[config.mk]
export PLATFORM = asap7
export DESIGN_NAME = clock_period_monitor
export DESIGN_NICKNAME = d
export VERILOG_FILES = /design/src/rtl/clock_period_monitor.sv
export SDC_FILE = /design/constraint.sdc
export NUM_CORES = 1
export LEC_CHECK = 0
export ABC_AREA = 1
export ABC_CLOCK_PERIOD_IN_PS = 360
export BUFFER_PORTS_ARGS = -buffer_cell BUFx2_ASAP7_75t_R
export CAP_MARGIN = 10
export CORE_MARGIN = 0.75
export CORE_UTILIZATION = 60
export CORNER = BC
export CTS_BUF_LIST = BUFx2_ASAP7_75t_R BUFx4_ASAP7_75t_R BUFx8_ASAP7_75t_R
export DETAILED_ROUTE_END_ITERATION = 16
export PLACE_DENSITY = 0.8
export SLEW_MARGIN = 5
export SYNTH_ARGS = -nofsm -noshare
export SYNTH_HDL_FRONTEND = slang
export SYNTH_SLANG_ARGS = --single-unit
[constraint.sdc]
# times in ps, capacitances in fF
create_clock -name clock -period 360 [get_ports clock]
set_input_delay 72 -clock clock [delete_from_list [all_inputs] [get_ports clock]]
set_output_delay 72 -clock clock [all_outputs]
set_load 1 [all_outputs]
[src/rtl/clock_period_monitor.sv]
// Oversamples an asynchronous clock with the sampling clock and reports the high,
// low and total period of every complete cycle, plus tolerance and stuck flags.
module clock_period_monitor #(
  parameter int unsigned SYNC_STAGES   = 2,
  parameter int unsigned CNT_W         = 16,
  parameter int unsigned EXPECT_PERIOD = 10,
  parameter int unsigned TOLERANCE     = 1,
  parameter int unsigned TIMEOUT       = 1000
) (
  input  logic             clock,
  input  logic             reset,
  input  logic             sampleIn,
  input  logic             enable,
  output logic             measValid,
  output logic [CNT_W-1:0] measHigh,
  output logic [CNT_W-1:0] measLow,
  output logic [CNT_W:0]   measPeriod,
  output logic             periodErr,
  output logic [7:0]       errCount,
  output logic             stuck
);

  localparam int unsigned ERR_W = 8;
  localparam int unsigned PER_W = CNT_W + 1;
  localparam int unsigned CMP_W = CNT_W + 2;

  typedef enum logic [1:0] {
    IDLE      = 2'd0,
    WAIT_RISE = 2'd1,
    MEAS_HIGH = 2'd2,
    MEAS_LOW  = 2'd3
  } state_e;

  state_e                 state_q, state_d;
  logic [SYNC_STAGES-1:0] sync_q, sync_d;
  logic                   p_q, p_d;
  logic                   rise_q, rise_d;
  logic                   fall_q, fall_d;
  logic [CNT_W-1:0]       hi_cnt_q, hi_cnt_d;
  logic [CNT_W-1:0]       lo_cnt_q, lo_cnt_d;
  logic [CNT_W-1:0]       hi_latch_q, hi_latch_d;
  logic                   meas_valid_q, meas_valid_d;
  logic [CNT_W-1:0]       meas_high_q, meas_high_d;
  logic [CNT_W-1:0]       meas_low_q, meas_low_d;
  logic [PER_W-1:0]       meas_period_q, meas_period_d;
  logic                   period_err_q, period_err_d;
  logic [ERR_W-1:0]       err_count_q, err_count_d;
  logic                   stuck_q, stuck_d;

  logic                   s;
  logic [CNT_W-1:0]       hi_inc, lo_inc;
  logic [PER_W-1:0]       period_sum;
  logic signed [CMP_W-1:0] diff, mag;
  logic                   err_now;

  function automatic logic [CNT_W-1:0] sat_inc(input logic [CNT_W-1:0] v);
    return (v == '1) ? v : v + CNT_W'(1);
  endfunction

  // Synchronizer and registered edge flags run regardless of enable.
  always_comb begin
    s      = sync_q[SYNC_STAGES-1];
    sync_d = {sync_q[SYNC_STAGES-2:0], sampleIn};
    p_d    = s;
    rise_d = s & ~p_q;
    fall_d = ~s & p_q;
  end

  always_comb begin
    period_sum = {1'b0, hi_latch_q} + {1'b0, lo_cnt_q};
    diff       = $signed({1'b0, period_sum}) - $signed(CMP_W'(EXPECT_PERIOD));
    mag        = diff[CMP_W-1] ? -diff : diff;
    err_now    = mag > $signed(CMP_W'(TOLERANCE));
    hi_inc     = sat_inc(hi_cnt_q);
    lo_inc     = sat_inc(lo_cnt_q);
  end

  // Next-state and output logic; WAIT_RISE reuses hi_cnt as its idle-tick counter.
  always_comb begin
    state_d       = state_q;
    hi_cnt_d      = hi_cnt_q;
    lo_cnt_d      = lo_cnt_q;
    hi_latch_d    = hi_latch_q;
    meas_valid_d  = 1'b0;
    meas_high_d   = meas_high_q;
    meas_low_d    = meas_low_q;
    meas_period_d = meas_period_q;
    period_err_d  = period_err_q;
    err_count_d   = err_count_q;
    stuck_d       = stuck_q;

    if (!enable) begin
      state_d  = IDLE;
      hi_cnt_d = '0;
      lo_cnt_d = '0;
      stuck_d  = 1'b0;
    end else begin
      unique case (state_q)
        IDLE: begin
          state_d  = WAIT_RISE;
          hi_cnt_d = '0;
          lo_cnt_d = '0;
        end
        WAIT_RISE: begin
          if (rise_q) begin
            state_d  = MEAS_HIGH;
            hi_cnt_d = CNT_W'(1);
          end else if (hi_inc >= CNT_W'(TIMEOUT)) begin
            stuck_d  = 1'b1;
            hi_cnt_d = '0;
          end else begin
            hi_cnt_d = hi_inc;
          end
        end
        MEAS_HIGH: begin
          if (fall_q) begin
            state_d    = MEAS_LOW;
            hi_latch_d = hi_cnt_q;
            lo_cnt_d   = CNT_W'(1);
          end else if (hi_inc >= CNT_W'(TIMEOUT)) begin
            state_d  = WAIT_RISE;
            stuck_d  = 1'b1;
            hi_cnt_d = '0;
            lo_cnt_d = '0;
          end else begin
            hi_cnt_d = hi_inc;
          end
        end
        MEAS_LOW: begin
          if (rise_q) begin
            state_d       = MEAS_HIGH;
            meas_valid_d  = 1'b1;
            meas_high_d   = hi_latch_q;
            meas_low_d    = lo_cnt_q;
            meas_period_d = period_sum;
            period_err_d  = err_now;
            if (err_now && (err_count_q != '1)) err_count_d = err_count_q + ERR_W'(1);
            hi_cnt_d      = CNT_W'(1);
          end else if (lo_inc >= CNT_W'(TIMEOUT)) begin
            state_d  = WAIT_RISE;
            stuck_d  = 1'b1;
            hi_cnt_d = '0;
            lo_cnt_d = '0;
          end else begin
            lo_cnt_d = lo_inc;
          end
        end
        default: state_d = IDLE;
      endcase
    end
  end

  always_ff @(posedge clock) begin
    if (reset) begin
      state_q       <= IDLE;
      sync_q        <= '0;
      p_q           <= 1'b0;
      rise_q        <= 1'b0;
      fall_q        <= 1'b0;
      hi_cnt_q      <= '0;
      lo_cnt_q      <= '0;
      hi_latch_q    <= '0;
      meas_valid_q  <= 1'b0;
      meas_high_q   <= '0;
      meas_low_q    <= '0;
      meas_period_q <= '0;
      period_err_q  <= 1'b0;
      err_count_q   <= '0;
      stuck_q       <= 1'b0;
    end else begin
      state_q       <= state_d;
      sync_q        <= sync_d;
      p_q           <= p_d;
      rise_q        <= rise_d;
      fall_q        <= fall_d;
      hi_cnt_q      <= hi_cnt_d;
      lo_cnt_q      <= lo_cnt_d;
      hi_latch_q    <= hi_latch_d;
      meas_valid_q  <= meas_valid_d;
      meas_high_q   <= meas_high_d;
      meas_low_q    <= meas_low_d;
      meas_period_q <= meas_period_d;
      period_err_q  <= period_err_d;
      err_count_q   <= err_count_d;
      stuck_q       <= stuck_d;
    end
  end

  assign measValid  = meas_valid_q;
  assign measHigh   = meas_high_q;
  assign measLow    = meas_low_q;
  assign measPeriod = meas_period_q;
  assign periodErr  = period_err_q;
  assign errCount   = err_count_q;
  assign stuck      = stuck_q;

endmodule

==> impl_metrics.csv <==
group,metric,value,unit
run_status,status,"completed",
timing,setup_violations,0,
synth,yosysSeqAreaShare,32.9,%
clock_tree,postCtsSetupBuffers,0,
floorplan,dieHeight,12.7,um
floorplan,initial_core_util,60.9,%
route,avgRoutedWirePerCell,1.62,um
critical_path,reg2reg_depth,15,
critical_path,reg2reg_from,"hi_latch_q[0]",
cells_and_area,num-fill-cells,689,
timing,final-max-slew-violation-count,0,
cells_and_area,finalCoreUtilization,65.1,%
timing,finalCritPeriodShare,86.1,%
critical_path,reg2reg_slack,50,ps
synth,ys_seq_elements,85,
synth,synth_area_per_cell,0.123,um^2
cells_and_area,syn_to_final_growth,6.93,%
cells_and_area,final_cell_area,80.6,um^2
clock_tree,cts_tree,"done",
route,drtPass1Iterations,2,
pwr,comb_power_share,6.6,%
synth,synthDistinctLibCells,35,
floorplan,std_cell_rows,41,
pwr,power_leakage,53.1,nW
synth,syn_inst,615,
route,wl_m4,82,um
floorplan,die_area,161,um^2
pwr,p_sw,0.000160,W
clock_tree,numCtsBuffers,9,
clock_tree,worstSkewPairLatency,49,ps
floorplan,num_io_pins,64,
route,routed_via_density,6.45,
placed_design,place_area,79.0,um^2
route,drcViolationCount,0,
timing,slew_headroom,60.5,%
cells_and_area,diodes,0,
worst_hold_path,min_path_type,"in -> reg",
critical_path,r2r-end,"errCount[1]",
global_routing,grt_usage,9.54,%
pwr,peakVddDrop,0.00453,V
timing,worst_pin_slew,127,ps
clock_tree,clock_sinks,85,
floorplan,die_x,12.7,um
clock_tree,root_buffer,"BUFx4",
timing,hold_violations,0,
critical_path,critPathLaunch,"hi_latch_q[0]",
timing,fin_skew,3.37,ps
timing,rsz0062_at_grt,"false",
route,drt_iter0_markers,92,
cells_and_area,nNetsFinal,658,
clock_tree,htreeDepth,3,
placed_design,port_buffers,51,
placed_design,hpwl,945,um
route,wl_m2,463,um
critical_path,cp.arrival,349,ps
global_routing,grt_max_degree,51,
pwr,swShare,26.0,%
pwr,p_per_area,7600,mW/mm^2
pwr,pwr-share-clk,34.8,%
clock_tree,clock_path_buffers,2,
critical_path,critPathCapture,"errCount[1]",
placed_design,gp_congestion,0.552,
floorplan,core,124,um^2
critical_path,critPathKind,"reg -> reg",
timing,clock.fmax,3.23,GHz
global_routing,first_global_vias,4620,
route,m3_length,618,um
critical_path,critical_path.max_fanout,7,
critical_path,cp-start-kind,"flip-flop",
critical_path,worstPathRequired,400,ps
pwr,totalPowerFinal,0.000613,W
synth,netlist_area,75.4,um^2
route,routed_wl,1200,um
global_routing,grt_pass1_wl,2040,um
pwr,pwr-share-seq,58.6,%
synth,yosys_warnings,1,
route,drt.antenna.violating_nets,0,
cells_and_area,final_layout_size_suffix_gt1_share,33.1,%
clock_tree,path_clk_slew,20,ps
route,route.vias.total,4774,
clock_tree,cts_resized,0,
pwr,internal_power,0.000453,W
timing,finalSetupTns,0,ps
global_routing,overflow,0,
job,drv_cap,0,
critical_path,crit_path_end_kind,"flip-flop",
timing,min_period,310,ps
clock_tree,cts_hold_buf,0,
[metal layers]
layer,up-vias,part of all wire (%),global-route usage (%)
M1,1967,-,-
M2,2560,39,21.3
M3,193,51,19.5
M4,54,6.8,2.72
M5,0,3.2,3.03
M6,0,0,0
M7,-,0,0
[worst min path at each step]
| stage | start | to | slack, ps | cells after the start |
|---|---|---|---|---|
| CTS | sampleIn | sync_q[0] | 31 | 2 |
| detailed placement | sync_q[0] | sync_q[1] | 34 | 1 |
| floorplan | sync_q[0] | sync_q[1] | 33 | 1 |
| finish | sampleIn | sync_q[0] | 32 | 2 |
| global route | sampleIn | sync_q[0] | 31 | 2 |
| global placement | sync_q[0] | sync_q[1] | 34 | 1 |
[layout make-up]
class / instances / area [um^2] / share of cell area, %
Clock buffer: 11 / 1.17 / 1.45
Clock inverter: 5 / 0.423 / 0.525
Inverter: 106 / 4.72 / 5.86
Multi-Input combinational cell: 381 / 42.2 / 52.4
Sequential cell: 85 / 24.8 / 30.8
Tap cell: 82 / 2.39 / 2.97
Tie cell: 12 / 0.525 / 0.651
Timing Repair Buffer: 58 / 4.33 / 5.37
[state kept, by name, indices dropped and copies added, names as in the netlist]
signal,flops
errCount,8
fall_q,1
hi_cnt_q,10
hi_latch_q,10
lo_cnt_q,10
measHigh,10
measLow,10
measPeriod,17
measValid,1
p_q,1
periodErr,1
rise_q,1
state_q,2
stuck,1
sync_q,2
[worst max-delay path, stage by stage, from the launching register on]
cell      delay, ps
DFFHQNx1         53
NOR2x1           26
INVx1            15
FAx1             59
INVx1            13
OAI21x1           9
OAI21x1          13
INVx1            10
OAI21x1           9
NOR2x1            9
NAND2x1           8
NOR3x1           11
NAND3x1           9
OAI21x1          30
NOR2x1           15
NOR2x1            9
[kinds of logic (layout without fill, tap and decap cells)]
group / Yosys count / in the layout / synth area share (%)
AO/OA/AOI/OAI: 160 / 160 / 23.3
XOR/XNOR: 35 / 35 / 7.49
adder cells (fa/ha/maj): 3 / 3 / 0.619
buffers and inverters: 148 / 180 / 11.0
flip-flops: 85 / 85 / 32.9
other: 1 / 12 / 0.0580
AND/OR/NAND/NOR: 183 / 183 / 24.6
[layout by cell type, fill, tap and decap left out, types with 2 or more instances in the layout]
cell / count
BUFx2: 52
DFFHQNx1: 85
OA211x2: 11
NAND2x1: 57
NOR3x1: 3
INVx5: 2
AND2x2: 11
INVx2: 5
AND3x1: 15
NOR2x1: 56
NAND3x1: 8
OA21x2: 52
AO21x1: 16
XOR2x2: 27
BUFx4: 9
TIELOx1: 12
OAI21x1: 38
NAND2x2: 9
MAJx2: 2
BUFx3: 7
OAI22x1: 2
INVx3: 2
AOI21x1: 39
INVx1: 101
NOR2x2: 19
XNOR2x2: 6
XOR2x1: 2
[stage by stage]
step | instances | setup slack, ps | hold slack (ps)
6_report | 740 | 50.0 | 32.4
5_1_grt | 740 | 33.7 | 30.5
4_1_cts | 740 | 50.6 | 31.3
3_5_place_dp | 724 | 50.2 | 33.8
3_3_place_gp | 724 | 57.7 | 33.7
2_1_floorplan | 626 | 71.8 | 32.8
[cells in the mapped netlist, drive strengths merged]
cell type	number	area share (%)
AND2	12	1.5
AND3	16	1.9
AND4	1	0.14
AO21	16	1.9
AOI21	39	6.0
AOI211	1	0.23
AOI22	1	0.19
BUF	42	4.7
DFFHQN	85	33
FA	1	0.27
INV	106	6.3
MAJ	2	0.35
NAND2	66	8.4
NAND3	8	1.7
NOR2	75	10
NOR3	3	0.64
OA21	52	7.0
OA211	11	1.7
OAI21	38	5.9
OAI22	2	0.39
OR3	1	0.12
OR4	1	0.14
TIELO	1	0.058
XNOR2	6	1.3
XOR2	29	6.2
[power groups by stage]
stage / Clock [W] / Combinational, W / Sequential [W]
2_1_floorplan: 0 / 0.0000433 / 0.000371
3_5_place_dp: 0 / 0.0000405 / 0.000373
6_report: 0.000213 / 0.0000406 / 0.000359
3_3_place_gp: 0 / 0.0000403 / 0.000373
5_1_grt: 0.000226 / 0.0000426 / 0.000359
4_1_cts: 0.000216 / 0.0000406 / 0.000359
Note: power is estimated with default switching activity, not from simulation.
